[src/rtl/timer_counter_pkg.sv]
// Shared definitions for the timer/counter block: FSM state encoding, register
// offsets, CTRL bit positions and the TC1/TC2 bus windows.
package timer_counter_pkg;

   typedef enum logic [1:0] {
      StIdle = 2'd0,
      StLoad = 2'd1,
      StCnt  = 2'd2,
      StInt  = 2'd3
   } tc_state_e;

   // Word offsets decoded from Addr[3:2]
   localparam logic [1:0] OffCtrl   = 2'd0;
   localparam logic [1:0] OffPreset = 2'd1;
   localparam logic [1:0] OffCount  = 2'd2;
   localparam logic [1:0] OffRsvd   = 2'd3;

   // CTRL bit positions
   localparam int unsigned CtrlEnBit   = 0;
   localparam int unsigned CtrlModeLsb = 1;
   localparam int unsigned CtrlModeMsb = 2;
   localparam int unsigned CtrlImBit   = 3;

   localparam logic [1:0] ModeOneShot = 2'b00;
   localparam logic [1:0] ModeReload  = 2'b01;

   // Byte address windows decoded by the system bridge
   localparam logic [31:0] Tc1Base = 32'h0000_7f00;
   localparam logic [31:0] Tc1Last = 32'h0000_7f0f;
   localparam logic [31:0] Tc2Base = 32'h0000_7f10;
   localparam logic [31:0] Tc2Last = 32'h0000_7f1f;

   function automatic logic tc_in_window(input logic [31:0] addr,
                                         input logic [31:0] base,
                                         input logic [31:0] last);
      return (addr >= base) && (addr <= last);
   endfunction

endpackage

[src/rtl/timer_counter.sv]
// Programmable down-counting timer with one-shot and auto-reload modes and a
// maskable interrupt. Register file: CTRL, PRESET, COUNT (read-only).
module timer_counter
   import timer_counter_pkg::*;
(
   input  logic        clk,
   input  logic        reset,
   input  logic [31:2] Addr,
   input  logic        WE,
   input  logic [31:0] Din,
   output logic [31:0] Dout,
   output logic        IRQ
);

   tc_state_e   state_q, state_d;
   logic [3:0]  ctrl_q, ctrl_d;
   logic [31:0] preset_q, preset_d;
   logic [31:0] count_q, count_d;
   logic        irq_q, irq_d;

   logic [1:0] off;
   logic       en;
   logic [1:0] mode;
   logic       unused_addr;

   assign off         = Addr[3:2];
   assign en          = ctrl_q[CtrlEnBit];
   assign mode        = ctrl_q[CtrlModeMsb:CtrlModeLsb];
   assign unused_addr = ^Addr[31:4];

   // State and register file; reset clears everything immediately
   always_ff @(posedge clk or posedge reset) begin
      if (reset) begin
         state_q  <= StIdle;
         ctrl_q   <= 4'd0;
         preset_q <= 32'd0;
         count_q  <= 32'd0;
         irq_q    <= 1'b0;
      end else begin
         state_q  <= state_d;
         ctrl_q   <= ctrl_d;
         preset_q <= preset_d;
         count_q  <= count_d;
         irq_q    <= irq_d;
      end
   end

   // Next-state: a bus write pre-empts the FSM for that cycle and drops the flag
   always_comb begin
      state_d  = state_q;
      ctrl_d   = ctrl_q;
      preset_d = preset_q;
      count_d  = count_q;
      irq_d    = irq_q;

      if (WE) begin
         irq_d = 1'b0;
         unique case (off)
            OffCtrl:   ctrl_d   = Din[3:0];
            OffPreset: preset_d = Din;
            default:   ;
         endcase
      end else begin
         unique case (state_q)
            StIdle: begin
               if (en) state_d = StLoad;
            end
            StLoad: begin
               count_d = preset_q;
               state_d = StCnt;
            end
            StCnt: begin
               if (!en) begin
                  state_d = StIdle;
               end else if (count_q > 32'd1) begin
                  count_d = count_q - 32'd1;
               end else begin
                  // Covers PRESET=0 as well; never wraps below zero
                  count_d = 32'd0;
                  irq_d   = 1'b1;
                  state_d = StInt;
               end
            end
            StInt: begin
               if (mode == ModeReload) begin
                  irq_d = 1'b0;
               end else begin
                  ctrl_d[CtrlEnBit] = 1'b0;
               end
               state_d = StIdle;
            end
            default: state_d = StIdle;
         endcase
      end
   end

   // Combinational read mux
   always_comb begin
      Dout = 32'd0;
      unique case (off)
         OffCtrl:   Dout = {28'd0, ctrl_q};
         OffPreset: Dout = preset_q;
         OffCount:  Dout = count_q;
         OffRsvd:   Dout = 32'd0;
         default:   Dout = 32'd0;
      endcase
   end

   assign IRQ = ctrl_q[CtrlImBit] & irq_q;

endmodule

[config.mk]
export PLATFORM = ihp-sg13g2
export DESIGN_NAME = timer_counter
export DESIGN_NICKNAME = d
export VERILOG_FILES = /design/src/rtl/timer_counter_pkg.sv /design/src/rtl/timer_counter.sv
export SDC_FILE = /design/constraint.sdc
export NUM_CORES = 1
export LEC_CHECK = 0
export ABC_CLOCK_PERIOD_IN_PS = 2400
export BUFFER_PORTS_ARGS = -buffer_cell sg13g2_buf_2
export CAP_MARGIN = 5
export CORE_MARGIN = 22
export CORE_UTILIZATION = 50
export DETAILED_ROUTE_END_ITERATION = 6
export PLACE_DENSITY = 0.85
export SETUP_SLACK_MARGIN = 0.1
export SLEW_MARGIN = 40
export SYNTH_ARGS = -nofsm -noshare
export SYNTH_HDL_FRONTEND = slang
export SYNTH_SLANG_ARGS = --single-unit
export TNS_END_PERCENT = 20
[constraint.sdc]
create_clock -name clk -period 2.4 [get_ports clk]
set_input_delay 0.36 -clock clk [delete_from_list [all_inputs] [get_ports clk]]
set_output_delay 0.36 -clock clk [all_outputs]
set_load 0.02 [all_outputs]
## Yosys cells after proc, flatten, opt, wreduce, memory -nomap -nowiden

Cells that the tools add are included.

| word-level totals | value |
|---|---|
| register bits after elaboration | 71 |
| output and inout port bits | 33 |
| input bits | 65 |
| word-level logic and storage cells | 53 |

| cells by class | value |
|---|---|
| multiplexer cells | 17 |
| eq/ne operators | 15 |
| reductions and logical operators | 11 |
| add/subtract/negate cells | 1 |
| magnitude comparators | 1 |
| bitwise gates (word level) | 2 |

Operators by type and width:

| operator | count |
|---|---|
| $pmux W32 S4 | 1 |
| $mux W32 | 2 |
| $pmux W32 S2 | 1 |
| $gt A32 B1 Y1 const B | 1 |
| $sub A32 B1 Y32 const B | 1 |
| $ne A3 B3 Y1 const B | 4 |
| $reduce_and A3 Y1 | 3 |
| $eq A2 B2 Y1 const B | 4 |
| $mux W1 | 8 |
| $pmux W2 S4 | 1 |
| $eq A2 B1 Y1 const B | 3 |
| $mux W2 | 3 |
| $ne A2 B2 Y1 const B | 3 |
| $logic_not A2 Y1 | 2 |
| $reduce_and A2 Y1 | 2 |
| $reduce_and A4 Y1 | 1 |
| $reduce_bool A2 Y1 | 2 |
| $reduce_bool A3 Y1 | 1 |
| $ne A2 B1 Y1 const B | 1 |
| $pmux W1 S2 | 1 |
| $and A1 B1 Y1 | 1 |
| $not A1 Y1 | 1 |

## Longest topological paths before layout

Gate-level depths: netlist (run 1).

| depth | value |
|---|---|
| depth after elaboration | 5 |
| gate-level depth with buffers | 9 |

## Worst setup path after synthesis (run 1)

No wires, ideal clock.

| timing path | value |
|---|---|
| kind | input to output |
| start | input Addr[3] (netlist name) |
| end | output Dout[11] |
| data arrival time | 1.064 ns |
| data required time | 2.040 ns |
| path slack | 0.976 ns |
| stages | 6 |
| cell sequence | buf_1 nor2b_1 buf_1 buf_1 a22oi_1 inv_1 |

| on the way | value |
|---|---|
| word-level cells in the longest chain between the ends | 2 |

RTL lines:

| what | line | RTL |
|---|---|---|
| start: declaration | timer_counter.sv:8 | `input logic [31:2] Addr,` |
| $eq A2 B2 Y1 (tied with other cells) | timer_counter.sv:100 | `unique case (off)` |
| $pmux W32 S4 * | timer_counter.sv:100 |  |
| end: declaration | timer_counter.sv:11 | `output logic [31:0] Dout,` |

Mark *: on every way between the ends. The rest lies on a longest branch, timed or not.

## Final worst setup path (run 1)

| timing path | value |
|---|---|
| start | register count_q[8] |
| end | register count_q[19] |

| on the way | value |
|---|---|
| word-level cells in the longest chain between the ends | 4 |

RTL lines:

| what | line | RTL |
|---|---|---|
| start: declaration | timer_counter.sv:18 | `logic [31:0] count_q, count_d;` |
| start signal: assignment | timer_counter.sv:43 | `count_q <= count_d;` |
| $sub A32 B1 Y32 / $gt A32 B1 Y1 (equally long branches) | timer_counter.sv:76, timer_counter.sv:75 |  |
| $mux W32 * | timer_counter.sv:75 | `end else if (count_q > 32'd1) begin` |
| $mux W32 * | timer_counter.sv:73 | `if (!en) begin` |
| $pmux W32 S2 * | timer_counter.sv:64 | `unique case (state_q)` |

Mark *: on every way between the ends. The rest lies on a longest branch, timed or not. The select of a mux whose other input is x is not followed.
A chain may end at the register's enable or synchronous reset.

==> reports/metrics.yaml, run 1 <==
grt.total_usage: 0.08005
cp-start-kind: "flop"
fin_skew_ps: 6.783
postCtsSetupRepairBufs: 0
fin_crit_sh: 0.7645
maxCapViolations: 0
violations: "max-fanout violations"
reg2reg_slack_ps: 570
cts_tree: "built"
drive_gt1_frac: 0.1730
final-setup-viol-count: 0
grt.overflow.total: 0
cp.required_ps: 2600
yosysTopAreaCellShare: 0.4502
reg2reg_depth: 7
fin_cells: 578
yosys_warnings: 1
status: "complete, but fails checks"
tightestPinTransition_ps: 447.7
nWellTaps: 0
cpMaxStageDelayCell: "nand4_1"
antenna_left: 0
fmax_mhz: 545.0
firstDrtPassIters: 5
placed_area_sq_mm: 0.008212
crit_type: "reg -> reg"
htreeDepth: 4
drt_iter0_drc: 384
period_minus_slack_ps: 1835
worstPathMaxFanout: 8
rsz0062_at_grt: "false"
cts_resized: 0
synth_area_leaders: "dfrbpq_1 (45%), mux2_1 (7.7%), a22oi_1 (5.9%)"
yosys_register_bits: 71
slew_viol_final: 0
fanout_violations: 1
crit_top_cell: "nand4_1"
grt_pass1_vias: 3851
cts-root-buf: "buf_4"
cts_buffer_depth: 2
peakVddDrop_mv: 5.434
cp-endpoint: "count_q[19]"
ys_types: 32
grt_max_degree: 17
wl_um: 16500
worstSetupStartpoint: "count_q[8]"
dp_cells: 552
wl_per_cell_um: 28.54
yosysTopAreaCell: "dfrbpq_1"
clock_sinks: 71
synthCells: 479
gp_congestion: 0.5165
end_kind: "flop"
fp.dieArea_sq_mm: 0.02833
cp.arrival_ps: 2030
nNetsFinal: 636
via_per_inst: 6.913
fin_area_sq_mm: 0.008653
r2r-start: "count_q[8]"
rows: 32
synth_seq_area_share: 0.4502
antenna_cells: 0
fp.dieH_um: 168.3
hp-class: "in -> reg"
clk_pin_slew_worst_paths_ps: 40
antenna_found_initial: 0
power_density_mw_per_mm2: 507.5
synth_fp_nets: 544
cts_hold_buf: 0
areaGrowthSynthToFinish_pct: 11.97
fin_setup_tns_ps: 0
hold_violations: 0
coreArea_sq_mm: 0.01498
slew_headroom: 0.8215
die_w_um: 168.3
p_leak_nw: 438.7
cts_made_buffers: 17
path_cells: "or4_1, nor4_2, nand4_1, buf_1, buf_1, nand4_1, nand4_1"
grt_pass1_wl_um: 25960
initial_core_util: 0.5159
hpwl_um: 12690
clk_latency_ps: 340
post-route-util: 0.5776
dr_total_vias: 3996
netlist_area_sq_mm: 0.007728
syn-mean-instance-area_sq_um: 16.13
port_buffers: 69
p_total_mw: 4.392
r2r_end: "count_q[19]"
drc: 0
crit_path_max_incr_delay_ps: 370
ios: 98
-- worst min-delay path by stage --
stage,cells past startpoint,endpoint,slack (ps),from
4_1_cts,3,ctrl_q[2],180,Din[2]
5_1_grt,2,preset_q[21],170,Din[21]
6_report,3,ctrl_q[2],200,Din[2]
3_5_place_dp,2,preset_q[0],300,preset_q[0]
3_3_place_gp,2,preset_q[0],290,preset_q[0]
2_1_floorplan,2,preset_q[0],270,preset_q[0]
-- cell usage in the layout (no fill, tap or decap), drive strengths merged, types with 11 or more instances in the layout --
| master | synthesis | layout |
|---|---|---|
| buf | 51 | 141 |
| dfrbpq | 71 | 71 |
| inv | 36 | 45 |
| a22oi | 42 | 42 |
| nand3 | 41 | 41 |
| nand2 | 35 | 35 |
| mux2 | 33 | 33 |
| nand4 | 26 | 26 |
| o21ai | 26 | 26 |
| nor3 | 15 | 15 |
| a21oi | 14 | 14 |
| nor2 | 13 | 13 |
| nor4 | 13 | 13 |
| and2 | 11 | 11 |
| nand3b | 11 | 11 |
-- registers in the layout, indices dropped and copies added (netlist names) --
| signal | count |
|---|---|
| ctrl_q | 4 |
| irq_q | 1 |
| state_q | 2 |
| preset_q | 32 |
| count_q | 32 |
-- worst max-delay path: cells and delay by family, from the launching register on --
family | cells | cell delay, ps
and+or+nand+nor | 5 | 1030
buffers and inverters | 2 | 400
DFF | 1 | 250
-- routing by layer --
layer	track usage	wire, um	vias to the layer above
Metal1	-	-	1964
Metal2	0.2131	8385	1821
Metal3	0.1160	7004	208
Metal4	0.003042	1093	3
Metal5	0	12	-
-- where the power goes --
group          internal, mW  switching (mW)
Combinational         0.462           0.630
Sequential             2.12           0.330
Clock                 0.514           0.332
-- cell families after synthesis --
family | Yosys count | share of synthesized area
multiplexers | 33 | 0.07750
flip-flops | 71 | 0.4502
buffers and inverters | 87 | 0.09629
AND/OR/NAND/NOR | 200 | 0.2586
AO/OA/AOI/OAI | 88 | 0.1175
-- cell usage after synthesis, drive strengths merged --
cell and instances:
nand2 35, nand3b 11, dfrbpq 71, nor2 13, a221oi 4, nor4 13
buf 51, a21o 2, nand2b 6, a22oi 42, o21ai 26, or3 1
nand4 26, or4 7, inv 36, and3 10, or2 2, a21oi 14
nor2b 8, and4 1, and2 11, nor3 15, nand3 41, mux2 33
-- layout make-up --
| class | count | area, sq um |
|---|---|---|
| clock buffer | 17 | 391.9 |
| clock inverter | 9 | 48.99 |
| fill | 836 | 6327 |
| sequential | 71 | 3478 |
| inverter | 36 | 196.0 |
| multi-input combinational | 321 | 3505 |
| timing repair buffer | 124 | 1032 |
-- metrics by stage --
| step | hold slack, ps | setup slack, ps |
|---|---|---|
| finish | 197.1 | 565.2 |
| global route | 172.6 | 500.9 |
| CTS | 182.5 | 609.6 |
| detailed placement | 295.1 | 618.5 |
| global placement | 292.7 | 660.2 |
| floorplan | 273.6 | 594.4 |
(Power assumes the default switching activity.)
==> run 2: changes to the inputs <==
Settings changed: ABC_AREA from default to 1, ABC_CLOCK_PERIOD_IN_PS 2400 to 1700.
Clock period 2.4 ns to 1.7 ns, I/O delays scaled along.
==> reports/metrics.yaml, run 2 <==
yosys_warnings: 1
netlist_area_sq_mm: 0.007334
fp.dieH_um: 165.1
rsz0062_at_grt: "false"
synth.most_common_cell: "nand2_1"
cts_made_buffers: 17
status: "complete, but fails checks"
hpwl_um: 12250
power_density_mw_per_mm2: 715.5
worstPathMaxFanout: 8
grt_pass1_wl_um: 24550
slew_headroom: 0.8959
cts-root-buf: "buf_4"
wirelength_metal2_um: 7967
via_per_inst: 6.192
critPathTopFamily: "simple AND/OR/NAND/NOR gates"
crit_type: "reg -> reg"
pre_cts_slack_ps: 231.4
drt_iter0_drc: 248
clk_pin_slew_worst_paths_ps: 30
maxCapViolations: 0
cp.required_ps: 1910
htreeDepth: 4
rows: 31
n_fill_cell: 739
antenna_found_initial: 0
p_total_mw: 6.137
crit_buf_inv: 1
hold_violations: 0
violations: "max-fanout violations"
yosysTopAreaCellShare: 0.4743
grt.total_usage: 0.07952
p_leak_nw: 402.0
wl_metal4_um: 867
antenna_cells: 0
synthFlopType: "dfrbpq_1"
fp.dieArea_sq_mm: 0.02726
nNetsFinal: 684
yosysTopAreaCell: "dfrbpq_1"
cts_buffer_depth: 2
initial_core_util: 0.5174
peakVddDrop_mv: 8.741
dr_wl_metal3_um: 6596
cp.depth: 9
setup_ws_ps: 207.1
port_buffers: 69
wl_um: 15490
synth_area_leaders: "dfrbpq_1 (47%), nand2_1 (11%), mux2_1 (7.2%)"
drive_gt1_frac: 0.1869
areaGrowthSynthToFinish_pct: 16.95
dr_total_vias: 3876
fmax_mhz: 669.8
reg_top3: "count_q x32, preset_q x32, ctrl_q x4"
ios: 98
period_minus_slack_ps: 1493
slew_viol_final: 0
clk_latency_ps: 340
crit_path_max_incr_delay_ps: 220
fanout_violations: 1
nWellTaps: 0
synth_seq_area_share: 0.4743
crit_top_cell: "nand2_1"
end_kind: "flop"
firstDrtPassIters: 4
ys_types: 26
cp-start-kind: "flop"
cp.arrival_ps: 1710
antenna_left: 0
grt_pass1_vias: 3890
cpMaxStageDelayCell: "dfrbpq_1"
drc: 0
cts_resized: 0
path_cells: "nor3_1, nand2_1, nor2_1, nand2_1, nor3_2, nor2_2, buf_1, o21ai_1, a22oi_1"
clock_sinks: 71
hold_path_depth: 2
grt_max_degree: 17
synth_fp_nets: 565
synthCells: 500
fin_skew_ps: 7.968
yosys_register_bits: 71
tightestPinTransition_ps: 261.1
grt.overflow.total: 0
die_w_um: 165.1
coreArea_sq_mm: 0.01417
cts_tree: "built"
syn-mean-instance-area_sq_um: 14.67
wl_per_cell_um: 24.74
fin_crit_sh: 0.8782
post-route-util: 0.6051
final_common_cell: "nand2_1"
final-setup-viol-count: 0
final_cell_mix: "nand2_1 (111), buf_2 (77), dfrbpq_1 (71)"
hp-class: "in -> reg"
reg2reg_depth: 9
gp_congestion: 0.5010
fin_setup_tns_ps: 0
synth_common_cells: "nand2_1 (111), dfrbpq_1 (71), o21ai_1 (53)"
==> run 2: per-stage QoR <==
| step | hold slack (ps) | instance area, sq um | cells |
|---|---|---|---|
| floorplan | 269.7 | 7336 | 500 |
| global placement | 292.1 | 8119 | 598 |
| detailed placement | 289.9 | 8119 | 598 |
| CTS | 89.94 | 8560 | 624 |
| global route | 64.52 | 8577 | 626 |
| finish | 109.4 | 8577 | 626 |
==> run 2: cell families (layout without fill, tap and decap cells) <==
logic type	Yosys count	in the layout	synth area share
buffers and inverters	79	205	0.07695
AND/OR/NAND/NOR	195	195	0.2118
multiplexers	29	29	0.07175
AO/OA/AOI/OAI	123	123	0.1592
XOR/XNOR	3	3	0.005938
flip-flops	71	71	0.4743
==> run 2: per-layer routing <==
layer / up-vias / track usage / share of wire
Metal5: - / 0 / 0.0037
Metal4: 5 / 0.001533 / 0.056
Metal3: 148 / 0.1217 / 0.43
Metal2: 1755 / 0.2049 / 0.51
Metal1: 1968 / - / -
==> run 2: final timing paths <==
| check | from | slack, ps | to |
|---|---|---|---|
| max | count_q[26] | 210 | count_q[9] |
| max in group asynchronous | reset | 1030 | count_q[12] |
| max reg2reg | count_q[26] | 210 | count_q[9] |
| min in group asynchronous | reset | 130 | count_q[25] |
| min reg2reg | ctrl_q[3] | 300 | ctrl_q[3] |
| min | Din[4] | 110 | preset_q[4] |
==> run 2: layout make-up <==
type	count	area [sq um]	area share
clock inverter	9	48.99	0.005712
multi-input combinational	350	3291	0.3838
sequential	71	3478	0.4055
inverter	53	297.6	0.03469
timing repair buffer	126	1069	0.1246
clock buffer	17	391.9	0.04569
==> run 2: power breakdown <==
group | total (mW) | internal (mW) | switching (mW)
sequential | 3.31 | 3.01 | 0.304
combinational | 1.63 | 0.623 | 1.01
clock | 1.19 | 0.725 | 0.469
==> run 2: repair_timing <==
action | in CTS | in global routing
setup buffers | 0 | 2
setup endpoints to repair | 0 | 1
hold buffers | 0 | 0
==> run 3: changes to the inputs <==
Settings changed: ABC_CLOCK_PERIOD_IN_PS 1700 to 1600, CORE_UTILIZATION 50 to 45, PLACE_DENSITY 0.85 to 0.79.
Clock period 1.7 ns to 1.6 ns, I/O delays scaled along.
==> reports/metrics.yaml, run 3 (synthesis results as in run 2) <==
drive_gt1_frac: 0.1930
grt_max_degree: 17
p_leak_nw: 499.4
hp-class: "in -> reg"
cts_made_buffers: 17
fmax_mhz: 709.4
cts-root-buf: "buf_4"
violations: "max-fanout violations"
period_minus_slack_ps: 1410
htreeDepth: 4
cpMaxStageDelayCell: "dfrbpq_1"
rsz0062_at_grt: "true"
nWellTaps: 0
grt_pass1_wl_um: 23730
p_sw_frac: 0.2903
p_comb_frac: 0.267
fin_area_sq_mm: 0.008598
hold_path_depth: 2
port_buffers: 69
fin_setup_tns_ps: 0
cp.required_ps: 1810
fp.dieH_um: 171.7
p_total_mw: 6.530
gp_congestion: 0.5102
reg2reg_depth: 10
hold_violations: 0
min-delay-start: "Din[26]"
clock_sinks: 71
nNetsFinal: 685
r2r_end: "count_q[25]"
cp.arrival_ps: 1620
final-setup-viol-count: 0
peakVddDrop_mv: 10.07
tightestPinTransition_ps: 261.3
r2r-start: "state_q[0]"
fin_crit_sh: 0.8810
crit_path_max_incr_delay_ps: 200
hpwl_um: 12040
via_per_inst: 6.102
fin_skew_ps: 3.431
post-route-util: 0.5419
clk_latency_ps: 330
slew_viol_final: 0
antenna_cells: 0
grt.total_usage: 0.07172
die_w_um: 171.7
crit_top_cell: "inv_1"
rows: 33
reg_top3: "count_q x32, preset_q x32, ctrl_q x4"
wl_um: 15220
pwr-share-seq: 0.538
status: "complete, but fails checks"
final_common_cell: "nand2_1"
worstPathMaxFanout: 7
power_density_mw_per_mm2: 759.4
p_sw_mw: 1.896
wl_per_cell_um: 24.27
cp-start-kind: "flop"
intPower_mw: 4.634
cts_buffer_depth: 2
path_cells: "inv_1, nand2_1, nor2_1, inv_1, o21ai_1, nand2_1, inv_1, buf_1, nor2_1, a21oi_1"
holdPathEnd: "preset_q[26]"
cts_hold_buf: 0
end_kind: "flop"
final_cell_mix: "nand2_1 (111), buf_2 (79), dfrbpq_1 (71)"
drc: 0
n_fill_cell: 903
ios: 98
power.share.clock: 0.195
crit_buf_inv: 4
initial_core_util: 0.4622
drt_iter0_drc: 229
firstDrtPassIters: 4
areaGrowthSynthToFinish_pct: 17.24
cts_tree: "built"
fp.dieArea_sq_mm: 0.02947
crit_type: "reg -> reg"
regArea_sq_mm: 0.003478
clk_pin_slew_worst_paths_ps: 30
placed_area_sq_mm: 0.008103
coreArea_sq_mm: 0.01587
grt_pass1_vias: 3825
antenna_found_initial: 0
reg2reg_slack_ps: 190
grt.overflow.total: 0
critPathTopFamily: "buffers and inverters"
antenna_left: 0
maxCapViolations: 0
slew_headroom: 0.8958
dr_total_vias: 3826
fanout_violations: 1
multi_input_area_sq_mm: 0.003295
## run 3: repair_timing
action	4_1_cts	5_1_grt
resized for setup	0	5
endpoints found under the setup margin	0	21
setup buffers	0	6
endpoints found under the hold margin	0	0
## run 3: worst max-delay path by stage
stage | slack (ps) | from | end | cells after the start
2_1_floorplan | 440 | count_q[1] | count_q[30] | 9
6_report | 190 | state_q[0] | count_q[25] | 10
3_5_place_dp | 180 | count_q[14] | count_q[21] | 10
5_1_grt | 90 | state_q[0] | count_q[25] | 10
3_3_place_gp | 230 | count_q[11] | count_q[21] | 11
4_1_cts | 170 | count_q[14] | count_q[21] | 10
## run 3: final cells by class
type | count | area share
clock inverters | 9 | 0.005697
clock buffers | 17 | 0.04558
inverters | 53 | 0.03461
multi-input cells | 350 | 0.3832
flip-flops and latches | 71 | 0.4045
repair buffers | 127 | 0.1264
## run 3: stage by stage
| stage | hold WS, ps | std cells | setup slack, ps |
|---|---|---|---|
| floorplan | 269.7 | 500 | 441.4 |
| global placement | 295.2 | 595 | 233.3 |
| detailed placement | 295.4 | 595 | 183.7 |
| CTS | 77.53 | 621 | 168.1 |
| global route | 63.63 | 627 | 89.74 |
| finish | 96.17 | 627 | 190.4 |
## run 3: metal layers
layer | GRT usage | wire length, um | vias up
Metal5 | 0 | 0 | -
Metal4 | 0 | 620 | 0
Metal3 | 0.1145 | 6733 | 122
Metal2 | 0.1801 | 7861 | 1744
Metal1 | - | - | 1960
## run 3: power groups by stage
stage          logic (mW)  clock network, mW  registers, mW
5_1_grt              1.94               1.37           3.56
4_1_cts              1.73               1.30           3.51
3_3_place_gp         1.63                  0           3.51
6_report             1.74               1.27           3.51
2_1_floorplan        1.30                  0           3.43
3_5_place_dp         1.71                  0           3.53
